**src/rtl/tree_walk_ctrl.sv**
```systemverilog
// Decision-tree walk sequencer: latches a feature vector, walks the node SRAM
// from the root to a leaf, and passes host table writes through when idle.
module tree_walk_ctrl #(
  parameter int ADDR_WIDTH = 6,
  parameter int NODE_WIDTH = 36,
  parameter int NUM_FEAT   = 5,
  parameter int ROOT_ADDR  = 0,
  parameter int MAX_DEPTH  = 16
) (
  input  logic                    clk,
  input  logic                    rst,
  input  logic                    start,
  input  logic [8*NUM_FEAT-1:0]   feat_in,
  output logic                    busy,
  output logic                    done,
  output logic [7:0]              class_out,
  output logic                    error,
  input  logic                    host_wr,
  input  logic [ADDR_WIDTH-1:0]   host_addr,
  input  logic [NODE_WIDTH-1:0]   host_wdata,
  output logic                    host_ack,
  output logic [ADDR_WIDTH-1:0]   mem_addr,
  output logic                    mem_rd,
  output logic                    mem_we,
  output logic [NODE_WIDTH-1:0]   mem_wdata,
  input  logic [NODE_WIDTH-1:0]   mem_rdata
);

  typedef enum logic [1:0] {IDLE, FETCH, EVAL, DONE} state_t;

  typedef struct packed {
    logic [11:0] right;
    logic [11:0] left;
    logic [2:0]  fsel;
    logic        rsvd;
    logic [7:0]  thr;
  } node_t;

  state_t                       state, state_d;
  logic [NUM_FEAT-1:0][7:0]     feat_q, feat_d;
  logic [ADDR_WIDTH-1:0]        node_addr, addr_d;
  logic [7:0]                   depth, depth_d;
  logic [7:0]                   class_d;
  logic                         err_d;

  node_t       node;
  logic [7:0]  feat_sel;
  logic        sel_bad;
  logic [11:0] ptr;
  logic        unused_bits;

  assign node        = node_t'(mem_rdata);
  assign sel_bad     = int'(node.fsel) >= NUM_FEAT;
  assign ptr         = (feat_sel < node.thr) ? node.left : node.right;
  assign unused_bits = ^{node.rsvd, ptr};

  always_comb begin
    feat_sel = '0;
    for (int i = 0; i < NUM_FEAT; i++)
      if (node.fsel == 3'(i)) feat_sel = feat_q[i];
  end

  assign busy = (state != IDLE);
  assign done = (state == DONE);

  always_ff @(posedge clk) begin
    if (rst) begin
      state     <= IDLE;
      feat_q    <= '0;
      node_addr <= '0;
      depth     <= '0;
      class_out <= '0;
      error     <= 1'b0;
    end else begin
      state     <= state_d;
      feat_q    <= feat_d;
      node_addr <= addr_d;
      depth     <= depth_d;
      class_out <= class_d;
      error     <= err_d;
    end
  end

  always_comb begin
    state_d   = state;
    feat_d    = feat_q;
    addr_d    = node_addr;
    depth_d   = depth;
    class_d   = class_out;
    err_d     = error;
    mem_addr  = '0;
    mem_rd    = 1'b0;
    mem_we    = 1'b0;
    mem_wdata = '0;
    host_ack  = 1'b0;
    case (state)
      IDLE: begin
        // host write has priority; start is taken on a later idle cycle
        if (host_wr) begin
          mem_we    = 1'b1;
          mem_addr  = host_addr;
          mem_wdata = host_wdata;
          host_ack  = 1'b1;
        end else if (start) begin
          feat_d  = feat_in;
          addr_d  = ADDR_WIDTH'(ROOT_ADDR);
          depth_d = '0;
          state_d = FETCH;
        end
      end
      FETCH: begin
        mem_rd   = 1'b1;
        mem_addr = node_addr;
        depth_d  = depth + 8'd1;
        state_d  = EVAL;
      end
      EVAL: begin
        state_d = DONE;
        if (sel_bad) begin
          class_d = '0;
          err_d   = 1'b1;
        end else if (ptr[11]) begin
          class_d = ptr[7:0];
          err_d   = 1'b0;
        end else if (depth == 8'(MAX_DEPTH)) begin
          class_d = '0;
          err_d   = 1'b1;
        end else begin
          // upper pointer bits are dropped, so addresses wrap
          addr_d  = ptr[ADDR_WIDTH-1:0];
          state_d = FETCH;
        end
      end
      DONE:    state_d = IDLE;
      default: state_d = IDLE;
    endcase
  end

endmodule

```
**config.mk**
```make
export PLATFORM = ihp-sg13g2
export DESIGN_NAME = tree_walk_ctrl
export DESIGN_NICKNAME = d
export VERILOG_FILES = /design/src/rtl/tree_walk_ctrl.sv
export SDC_FILE = /design/constraint.sdc
export NUM_CORES = 1
export LEC_CHECK = 0
export BUFFER_PORTS_ARGS = -buffer_cell sg13g2_buf_2
export CORE_MARGIN = 25
export CORE_UTILIZATION = 50
export DETAILED_ROUTE_END_ITERATION = 12
export MAX_ROUTING_LAYER = Metal4
export PLACE_DENSITY_LB_ADDON = 0.15
export SYNTH_ARGS = -nofsm -noshare
export SYNTH_HDL_FRONTEND = slang
export SYNTH_SLANG_ARGS = --single-unit
```
**constraint.sdc**
```tcl
create_clock -name clk -period 2.4 [get_ports clk]
set_input_delay 0.48 -clock clk [delete_from_list [all_inputs] [get_ports clk]]
set_output_delay 0.48 -clock clk [all_outputs]
set_load 0.005 [all_outputs]
```
==> out/results.txt, run 1 <==
count of routing violations after the opening detailed-route iteration -> 241
fraction of layout instances using a drive strength above 1 -> 0.247
placer's final routability congestion estimate -> 0.777
total routed wire length on the Metal2 layer -> 9.82 mm
clock transition at the registers of the reported paths -> 0.03 ns
max-fanout violation count -> 1
transition time at the pin with the least slew margin -> 0.258 ns
final setup violating endpoints -> 0
clock insertion delay at the later pin of the skew report -> 0.33 ns
synthesized area per cell -> 14.4 sq um
Diodes inserted -> 0
Total Nets Final -> 907
Metal4 routed wirelength -> 503 um
setup_tns -> 0 ns
Via density -> 5.32
count of non-filler cells in the finished layout -> 798
max capacitance violation total -> 0
worst-path maximum fanout -> 8
Period Utilization, post-route -> 0.850
Clock Skew -> 0.00861 ns
register bit count reported by yosys -> 65
cell area after synthesis -> 7530 sq um
overall die area -> 29800 sq um
number of detailed-routing iterations run before antenna repair -> 4
Crit path arrival time -> 2.22 ns
I/O Buffers -> 170
via count of the first global-routing pass -> 4398
# H-tree levels -> 4
Die Span X -> 173 um
Worst EP required -> 2.58 ns
average wire length per cell after detail routing -> 24.4 um
type of element launching the critical path -> input pin
Final Routed Wirelength -> 19.5 mm
maximum vdd ir drop -> 4.97 mV
worst slew margin relative to its limit -> 0.897
area of the core -> 14700 sq um
buffer type at the clock tree root -> buf_4
DRC errors left -> 0
leading cell type in the layout, fill and taps excluded -> buf_2
half-perimeter wire length of the detailed placement result -> 16.7 mm
RSZ-0062 raised after global routing -> no
Layout Area Growth over Synthesis -> 32.2%
number of vias in the routed layout -> 4246
power density cells -> 274 nW/um^2
Crit Path Category -> in2reg
Final Critical Period -> 2.04 ns
number of buffers on the longest clock path -> 2
TritonCTS clock tree -> done
CTS sink cnt -> 65
number of nets with antenna violations after detailed routing -> 0
post-layout total power -> 2.72 mW
endpoints failing hold -> 0
overall routing resource usage -> 0.121
distinct cell type count after synthesis -> 33
leakage power -> 345 nW
run status -> complete, but fails checks
violated checks -> max-fanout violations
Synthesis Warnings -> 1
global route total overflow -> 0
# Taps -> 0
quantity of gates resized following cts -> 0
wire length of the first global-routing pass -> 29.3 mm
Metal3 wire length -> 9.18 mm
number of buffers inserted to repair setup after CTS -> 0
number of clock buffers inserted by TritonCTS -> 17
Placed Cells incl. Taps -> 766
count of hold buffers inserted by post-cts repair -> 0
class of the tightest hold or removal check -> reg2reg
fraction of the yosys area taken by sequential cells -> 0.423
Starting Density -> 0.510
top-level port count -> 178
most frequent cells in the layout -> buf_2 (172), nand2_1 (105), a21oi_1 (66)
highest attainable clock frequency -> 490 MHz
maximum number of pins on one net before global-route repair -> 17
Final Max Slew Viols -> 0
antenna violations before repair -> 0
Die Y -> 173 um
number of cell rows -> 32
number of instances in the synthesized netlist -> 522
type of element capturing the critical path -> flip-flop
==> power breakdown <==
part | switching (mW) | internal [mW]
logic | 0.179 | 0.164
clock network | 0.328 | 0.520
registers | 0.0151 | 1.52
==> layer usage <==
layer,GRT usage,up-vias,part of all wire
Metal3,0.139,95,0.47
Metal1,-,2305,-
Metal2,0.218,1846,0.50
Metal4,0,0,0.026
Metal5,-,-,0
==> cell usage after synthesis <==
master	count	area (sq um)
nand3b_1	4	50.8
or3_1	2	25.4
and4_1	10	145
buf_2	6	54.4
nor3_1	18	163
nand2_2	1	10.9
nor4_1	3	32.7
buf_16	3	136
a21o_1	5	63.5
nand3_1	13	118
and2_1	48	435
nand2_1	105	762
xor2_1	1	14.5
a22oi_1	15	163
mux2_1	19	345
nor2b_2	2	25.4
nor2_1	21	152
buf_1	28	203
or2_1	4	36.3
a221oi_1	15	218
buf_4	1	14.5
nor2b_1	12	109
dfrbpq_1	65	3180
nand2b_1	4	36.3
o21ai_1	15	136
nand4_1	2	21.8
tiehi	1	7.26
mux2_2	1	20.0
buf_8	3	70.8
a21oi_2	1	14.5
and3_1	1	12.7
inv_1	27	147
a21oi_1	66	599
==> logic make-up after synthesis <==
kind of cell	synth area share
mux	0.0484
buf+inv	0.0832
xor+xnor	0.00193
flops	0.423
simple gates	0.284
other cells	0.000964
compound gates	0.159
==> flip-flops by register name (all words and copies together) (netlist names) <==
signal	cells
feat_q	40
class_out	8
depth	8
node_addr	6
state	2
error	1
==> final cells by class <==
type	count	area (sq um)
timing repair buffer	221	1970
clock inverter	15	81.6
clock buffer	17	392
sequential	65	3180
fill	804	4800
multi-input combinational	388	3710
tie	65	472
inverter	27	147
==> critical path, stage by stage <==
cell and delay [ns]:
buf_2 0.12, buf_8 0.11, nor2b_1 0.17, a22oi_1 0.15, or2_1 0.14, a221oi_1 0.16
a221oi_1 0.14, a21o_1 0.19, nand3_1 0.09, nand4_1 0.10, buf_1 0.17, a221oi_1 0.18
==> metrics by stage <==
step | cell area, sq um | hold slack [ns] | setup slack (ns) | util
2_1_floorplan | 7990 | 0.276 | 0.427 | -
3_3_place_gp | 9480 | 0.287 | 0.0932 | 0.643
3_5_place_dp | 9480 | 0.290 | 0.0297 | 0.643
4_1_cts | 9950 | 0.293 | 0.336 | 0.675
5_1_grt | 9950 | 0.282 | 0.189 | 0.675
6_report | 9950 | 0.301 | 0.360 | 0.675
==> path summary, 6_finish.rpt <==
| check | startpoint | end | slack [ns] | depth (start not counted) |
|---|---|---|---|---|
| worst max-delay path | mem_rdata[10] | class_out[6] | 0.36 | 12 |
| worst min-delay path | feat_q[30] | feat_q[30] | 0.30 | 2 |
| worst max register to register | feat_q[25] | class_out[6] | 0.62 | 10 |
| worst min register to register | feat_q[30] | feat_q[30] | 0.30 | 2 |
(Power assumes the default switching activity.)
==> inputs of run 2 (changes only) <==
--- a/config.mk
+++ b/config.mk
@@ -5,9 +5,10 @@
 export SDC_FILE = /design/constraint.sdc
 export NUM_CORES = 1
 export LEC_CHECK = 0
+export ABC_AREA = 1
 export BUFFER_PORTS_ARGS = -buffer_cell sg13g2_buf_2
 export CORE_MARGIN = 25
-export CORE_UTILIZATION = 50
+export CORE_UTILIZATION = 45
 export DETAILED_ROUTE_END_ITERATION = 12
 export MAX_ROUTING_LAYER = Metal4
 export PLACE_DENSITY_LB_ADDON = 0.15
==> constraint.sdc (replaced) <==
create_clock -name clk -period 1.8 [get_ports clk]
set_input_delay 0.36 -clock clk [delete_from_list [all_inputs] [get_ports clk]]
set_output_delay 0.36 -clock clk [all_outputs]
set_load 0.005 [all_outputs]
==> out/results.txt, run 2 <==
top post-synthesis cells by count -> inv_1 (67), dfrbpq_1 (65), a21oi_1 (60), nand2_1 (58), o21ai_1 (56)
type of element launching the critical path -> input pin
number of clock buffers inserted by TritonCTS -> 17 (unchanged)
number of vias in the routed layout -> 3958 (-6.8%)
worst-path maximum fanout -> 6 (-2)
# H-tree levels -> 4 (unchanged)
RSZ-0062 raised after global routing -> no
cell-by-cell listing of the critical path -> buf_2 -> buf_1 -> nand2_2 -> inv_1 -> a22oi_1 -> nor2b_1 -> a22oi_1 -> nand2_2 -> nand2_2 -> nand2_2 -> nand2_2 -> nand3_1 -> nand2_2 -> nand3_1 -> buf_2 -> nand3_1 -> nand2_1 -> nor2b_2
via count of the first global-routing pass -> 4048 (-8.0%)
Period Utilization, post-route -> 0.915
count of hold buffers inserted by post-cts repair -> 0 (unchanged)
crit path buf inv count -> 4 (+1)
maximum single-stage delay on the critical path -> 0.14 ns (-0.05 ns)
final worst slack -> 0.154 ns (-0.206 ns)
placer's final routability congestion estimate -> 0.658 (-15%)
largest registers -> feat_q x40, class_out x8, depth x8
hold path cells -> 2 (unchanged)
endpoints failing hold -> 0 (unchanged)
maximum vdd ir drop -> 5.39 mV (+8.5%)
cell taking the most area after synthesis -> dfrbpq_1
launch instance of the worst register-to-register path -> feat_q[34]
number of buffers on the longest clock path -> 2 (unchanged)
family with the most delay on the worst path -> simple AND/OR/NAND/NOR gates
worst setup timing slack at the placement stage -> -0.152 ns (-0.182 ns)
final setup violating endpoints -> 0 (unchanged)
average wire length per cell after detail routing -> 22.9 um (-6.5%)
Starting Density -> 0.460 (-0.0501)
half-perimeter wire length of the detailed placement result -> 15.4 mm (-8.1%)
gr busiest metal -> Metal2
Synthesis Warnings -> 1 (unchanged)
Metal2 capacity usage during global routing -> 0.234 (+0.0157)
clock transition at the registers of the reported paths -> 0.03 ns (about the same)
GR Layer Usage Metal4 -> 0 (unchanged)
class of the tightest hold or removal check -> in2reg
transition time at the pin with the least slew margin -> 0.221 ns (-0.0369 ns)
highest attainable clock frequency -> 607 MHz
power density cells -> 398 nW/um^2 (+45%)
Via density -> 5.04 (-5.4%)
violated checks -> max-fanout violations
maximum number of pins on one net before global-route repair -> 17 (unchanged)
fraction of the yosys area taken by sequential cells -> 0.469 (+0.0460)
count of non-filler cells in the finished layout -> 786 (-1.5%)
path depth of the worst reg2reg path -> 17 (+7)
overall routing resource usage -> 0.111 (-0.00971)
main flop type after synthesis -> dfrbpq_1
worst reg2reg path endpoint -> node_addr[0]
Crit path arrival time -> 1.86 ns (-0.36 ns)
Top reg by flops -> feat_q
buffer type at the clock tree root -> buf_4
wire length of the first global-routing pass -> 27.2 mm (-7.1%)
Placed Cells incl. Taps -> 754 (-1.6%)
count leader, synth -> inv_1
synth top area cells -> dfrbpq_1 (47%), a21oi_1 (8.0%), o21ai_1 (7.5%)
area share of the leading cell type in the synthesized netlist -> 0.469 (+0.0460)
Worst EP required -> 2.01 ns (-0.57 ns)
clock insertion delay at the later pin of the skew report -> 0.33 ns (about the same)
Crit Path Category -> in2reg
antenna violations before repair -> 0 (unchanged)
Final Routed Wirelength -> 18.0 mm (-7.9%)
dominant cell type by count on the critical path -> nand2_2
Clock Skew -> 0.00619 ns (-0.00242 ns)
leakage power -> 376 nW (+8.9%)
area of the core -> 14700 sq um (unchanged)
number of cell rows -> 32 (unchanged)
TritonCTS clock tree -> done
Layout Area Growth over Synthesis -> 40.1%
fraction of layout instances using a drive strength above 1 -> 0.294 (+0.0470)
number of nets with antenna violations after detailed routing -> 0 (unchanged)
startpoint of the lowest-slack hold path -> rst
cell area after synthesis -> 6790 sq um (-9.8%)
overall die area -> 29900 sq um (+0.15%)
filler cell count in the final layout -> 824 (+2.5%)
Die Y -> 173 um (about the same)
Total Nets Final -> 895 (-1.3%)
most frequent cells in the layout -> buf_2 (183), inv_1 (82), dfrbpq_1 (65), tiehi (65), a21oi_1 (60)
number of detailed-routing iterations run before antenna repair -> 4 (unchanged)
top-level port count -> 178 (unchanged)
run status -> complete, but fails checks
max-fanout violation count -> 1 (unchanged)
leading cell type in the layout, fill and taps excluded -> buf_2
max capacitance violation total -> 0 (unchanged)
number of flip-flops under the largest register name -> 40 (unchanged)
synthesized area per cell -> 13.9 sq um (-3.9%)
DRC errors left -> 0 (unchanged)
Die Span X -> 173 um (about the same)
global route total overflow -> 0 (unchanged)
CTS sink cnt -> 65 (unchanged)
I/O Buffers -> 170 (unchanged)
count of routing violations after the opening detailed-route iteration -> 160 (-34%)
Critical-path top delay cell -> buf_2
Diodes inserted -> 0 (unchanged)
distinct cell type count after synthesis -> 27 (-18%)
# Taps -> 0 (unchanged)
global-route track usage on Metal3 -> 0.102 (-0.0370)
Final Max Slew Viols -> 0 (unchanged)
worst hold path endpoint -> depth[1]
Final Critical Period -> 1.65 ns
number of instances in the synthesized netlist -> 490 (-6.1%)
register bit count reported by yosys -> 65 (unchanged)
flop2flop setup slack -> 0.25 ns (-0.37 ns)
type of element capturing the critical path -> flip-flop
worst slew margin relative to its limit -> 0.912 (+0.0147)
run 2: metrics by stage:
step                      utilization  setup TNS (ns)  cell area [sq um]  hold WS [ns]  power, mW
final                           0.645               0               9510         0.196       3.79
after global routing            0.645               0               9510         0.181       3.95
after CTS                       0.644               0               9500         0.186       3.81
after detailed placement        0.611           -1.99               9020         0.279       2.66
after global placement          0.611           -1.86               9020         0.277       2.64
after floorplan                     -               0               7250         0.266       2.41
run 2: kinds of logic after synthesis:
| logic type | synth area share |
|---|---|
| AO/OA/AOI/OAI | 0.170 |
| AND/OR/NAND/NOR | 0.254 |
| multiplexers | 0.0134 |
| flip-flops | 0.469 |
| other | 0.00107 |
| buffers and inverters | 0.0922 |
run 2: power breakdown:
part	total (mW)	internal, mW	switching (mW)
clock	1.14	0.694	0.447
sequential	2.11	2.08	0.0314
combinational	0.530	0.252	0.278
total	3.79	3.03	0.757
run 2: worst register-to-register path: cells and delay by family (launching register included):
family | cells | stage delay, ns
flops | 1 | 0.20
buf+inv | 1 | 0.14
compound gates | 1 | 0.11
simple gates | 15 | 0.97
run 2: cell type report:
cell class / instances / area (sq um) / share of cell area
Clock buffer: 17 / 392 / 0.0412
Clock inverter: 15 / 81.6 / 0.00858
Inverter: 68 / 372 / 0.0391
Multi-Input combinational cell: 327 / 2980 / 0.314
Sequential cell: 65 / 3180 / 0.335
Tie cell: 65 / 472 / 0.0496
Timing Repair Buffer: 229 / 2030 / 0.213
run 2: worst max path at each step:
stage	startpoint	endpoint	slack (ns)	cells after the start
after global placement	mem_rdata[11]	node_addr[3]	-0.15	19
final	mem_rdata[10]	node_addr[0]	0.15	18
after detailed placement	mem_rdata[9]	node_addr[1]	-0.15	22
after CTS	state[0]	mem_wdata[19]	0.03	7
after floorplan	mem_rdata[11]	node_addr[0]	0.05	20
after global routing	mem_rdata[9]	node_addr[3]	0.009	21
run 2: metal layers:
metal   wire length [um]  part of all wire
Metal5                 0                 0
Metal4               357             0.020
Metal3              6270              0.35
Metal2             11300              0.63
run 2: repair_timing:
| action | CTS | global route |
|---|---|---|
| resized for setup | 3 | 5 |
| endpoints found under the setup margin | 14 | 19 |
| cloned | 0 | 0 |
| setup buffers | 0 | 0 |
==> inputs of run 3 (changes only) <==
--- a/config.mk
+++ b/config.mk
@@ -7,8 +7,10 @@
 export LEC_CHECK = 0
 export ABC_AREA = 1
 export BUFFER_PORTS_ARGS = -buffer_cell sg13g2_buf_2
+export CELL_PAD_IN_SITES_DETAIL_PLACEMENT = 1
+export CELL_PAD_IN_SITES_GLOBAL_PLACEMENT = 1
 export CORE_MARGIN = 25
-export CORE_UTILIZATION = 45
+export CORE_UTILIZATION = 33
 export DETAILED_ROUTE_END_ITERATION = 12
 export MAX_ROUTING_LAYER = Metal4
 export PLACE_DENSITY_LB_ADDON = 0.15
==> out/results.txt, run 3 (synthesis results as in run 2) <==
global route total overflow -> 0 (unchanged)
area of the core -> 19900 sq um (+35%)
gr busiest metal -> Metal2
number of buffers on the longest clock path -> 2 (unchanged)
fraction of layout instances using a drive strength above 1 -> 0.302 (+0.00814)
Starting Density -> 0.341 (-0.120)
type of element capturing the critical path -> flip-flop
transition time at the pin with the least slew margin -> 0.285 ns (+0.0643 ns)
number of flip-flops under the largest register name -> 40 (unchanged)
number of clock buffers inserted by TritonCTS -> 17 (unchanged)
clock transition at the registers of the reported paths -> 0.03 ns (about the same)
highest attainable clock frequency -> 589 MHz (-3.1%)
buffer type at the clock tree root -> buf_8
# Taps -> 0 (unchanged)
Top reg by flops -> feat_q
Crit Path Category -> in2reg
CTS sink cnt -> 65 (unchanged)
Die Span X -> 193 um (+12%)
top-level port count -> 178 (unchanged)
worst-path maximum fanout -> 6 (unchanged)
Layout Area Growth over Synthesis -> 48.1%
leakage power -> 607 nW (+62%)
Final Max Slew Viols -> 0 (unchanged)
final worst slack -> 0.101 ns (-0.0530 ns)
RSZ-0062 raised after global routing -> yes
Diodes inserted -> 0 (unchanged)
maximum number of pins on one net before global-route repair -> 17 (unchanged)
TritonCTS clock tree -> done
clock insertion delay at the later pin of the skew report -> 0.29 ns (-0.04 ns)
via count of the first global-routing pass -> 4244 (+4.8%)
flop2flop setup slack -> 0.18 ns (-0.07 ns)
Metal2 capacity usage during global routing -> 0.208 (-0.0265)
Hold Slack -> 0.236 ns (+0.0407 ns)
count of routing violations after the opening detailed-route iteration -> 187 (+17%)
utilization after layout -> 0.504 (-0.141)
# H-tree levels -> 4 (unchanged)
violated checks -> max-fanout violations
endpoints failing hold -> 0 (unchanged)
Total Nets Final -> 897 (+0.22%)
class of the tightest hold or removal check -> in2reg
wire length of the first global-routing pass -> 30.6 mm (+12%)
number of detailed-routing iterations run before antenna repair -> 4 (unchanged)
type of element launching the critical path -> input pin
average wire length per cell after detail routing -> 26.1 um (+14%)
placer's final routability congestion estimate -> 0.677 (+2.9%)
Placed Cells incl. Taps -> 752 (-0.27%)
maximum vdd ir drop -> 5.96 mV (+11%)
worst setup timing slack at the placement stage -> -0.212 ns (-0.0597 ns)
overall die area -> 37400 sq um (+25%)
run status -> complete, but fails checks
overall routing resource usage -> 0.103 (-0.00811)
Clock Skew -> 0.00374 ns (-0.00246 ns)
most frequent cells in the layout -> buf_2 (178), inv_1 (81), dfrbpq_1 (65), tiehi (65), a21oi_1 (60)
I/O Buffers -> 170 (unchanged)
Final Routed Wirelength -> 20.6 mm (+14%)
DRC errors left -> 0 (unchanged)
antenna violations before repair -> 0 (unchanged)
number of nets with antenna violations after detailed routing -> 0 (unchanged)
Crit path arrival time -> 1.87 ns (about the same)
largest registers -> feat_q x40, class_out x8, depth x8
GR Layer Usage Metal4 -> 0 (unchanged)
Period Utilization, post-route -> 0.944 (+0.0294)
number of vias in the routed layout -> 3898 (-1.5%)
number of cell rows -> 37 (+16%)
Worst EP required -> 1.97 ns (-0.04 ns)
max capacitance violation total -> 0 (unchanged)
count of non-filler cells in the finished layout -> 788 (+0.25%)
half-perimeter wire length of the detailed placement result -> 17.4 mm (+13%)
Final Critical Period -> 1.70 ns (+0.0530 ns)
final setup violating endpoints -> 0 (unchanged)
power density cells -> 457 nW/um^2 (+15%)
global-route track usage on Metal3 -> 0.102 (about the same)
Die Y -> 193 um (+12%)
leading cell type in the layout, fill and taps excluded -> buf_2
max-fanout violation count -> 1 (unchanged)
Via density -> 4.95 (-1.8%)
worst slew margin relative to its limit -> 0.886 (-0.0256)
==> run 3: cell types whose count changed in the layout (fill, tap and decap cells not counted) <==
| cell | before | now |
|---|---|---|
| inv_2 | 1 | 0 |
| buf_1 | 44 | 42 |
| inv_8 | 0 | 1 |
| nor2b_1 | 49 | 48 |
| nor2b_2 | 5 | 6 |
| inv_4 | 0 | 1 |
| buf_8 | 18 | 6 |
| buf_4 | 1 | 4 |
| inv_1 | 82 | 81 |
| buf_2 | 183 | 178 |
| buf_16 | 0 | 18 |
| nor3_1 | 8 | 7 |
| nor3_2 | 2 | 3 |
==> run 3: timing repair <==
| item | in CTS | in global routing |
|---|---|---|
| hold buffers | 0 | 0 |
| hold endpoints to repair | 0 | 0 |
| gates resized for setup | 0 | 20 |
| endpoints found under the setup margin | 0 | 36 |
| setup buffers | 0 | 4 |
==> run 3: worst max-delay path: stages <==
cell	delay, ns
buf_16	0.06
inv_8	0.02
nor2_2	0.03
buf_2	0.08
nand3_1	0.04
nand3_1	0.16
o21ai_1	0.14
nor2b_1	0.13
nand2_1	0.07
nand2_2	0.04
nand2_2	0.05
nand2_2	0.03
nand2_2	0.06
nand2_2	0.06
nand2_2	0.07
nand2_2	0.04
nand3_1	0.11
buf_2	0.14
nand3_1	0.05
nand2_1	0.07
nor2b_2	0.05
==> run 3: where the power goes <==
group,switching [mW],internal [mW]
clock,0.556,1.35
combinational,0.297,0.271
sequential,0.0327,2.08
total,0.886,3.71
==> run 3: stage by stage <==
| step | TNS (ns) | cell area, sq um | power (mW) |
|---|---|---|---|
| after detailed placement | -2.99 | 9060 | 2.68 |
| final | 0 | 10100 | 4.59 |
| after CTS | 0 | 9900 | 4.61 |
| after global routing | -0.209 | 10100 | 4.76 |
| after global placement | -2.02 | 9060 | 2.66 |
| after floorplan | 0 | 7250 | 2.41 |
==> run 3: cell type report <==
| cell class | count | area (sq um) |
|---|---|---|
| multi-input combinational | 327 | 2990 |
| clock inverter | 15 | 81.6 |
| timing repair buffer | 231 | 2190 |
| inverter | 68 | 388 |
| tie | 65 | 472 |
| clock buffer | 17 | 749 |
| sequential | 65 | 3180 |
| fill | 1463 | 9880 |
==> run 3: routing by layer <==
layer	wire, um	part of all wire	vias up
Metal1	-	-	2148
Metal2	12600	0.61	1710
Metal4	220	0.011	0
Metal5	0	0	-
Metal3	7700	0.37	40
==> run 3: worst paths after layout <==
path,start,endpoint,cells after the start
worst min-delay path,rst,depth[1],2
worst max register to register,feat_q[26],node_addr[3],17
worst min register to register,feat_q[22],feat_q[22],2
worst max-delay path,mem_rdata[9],node_addr[3],21
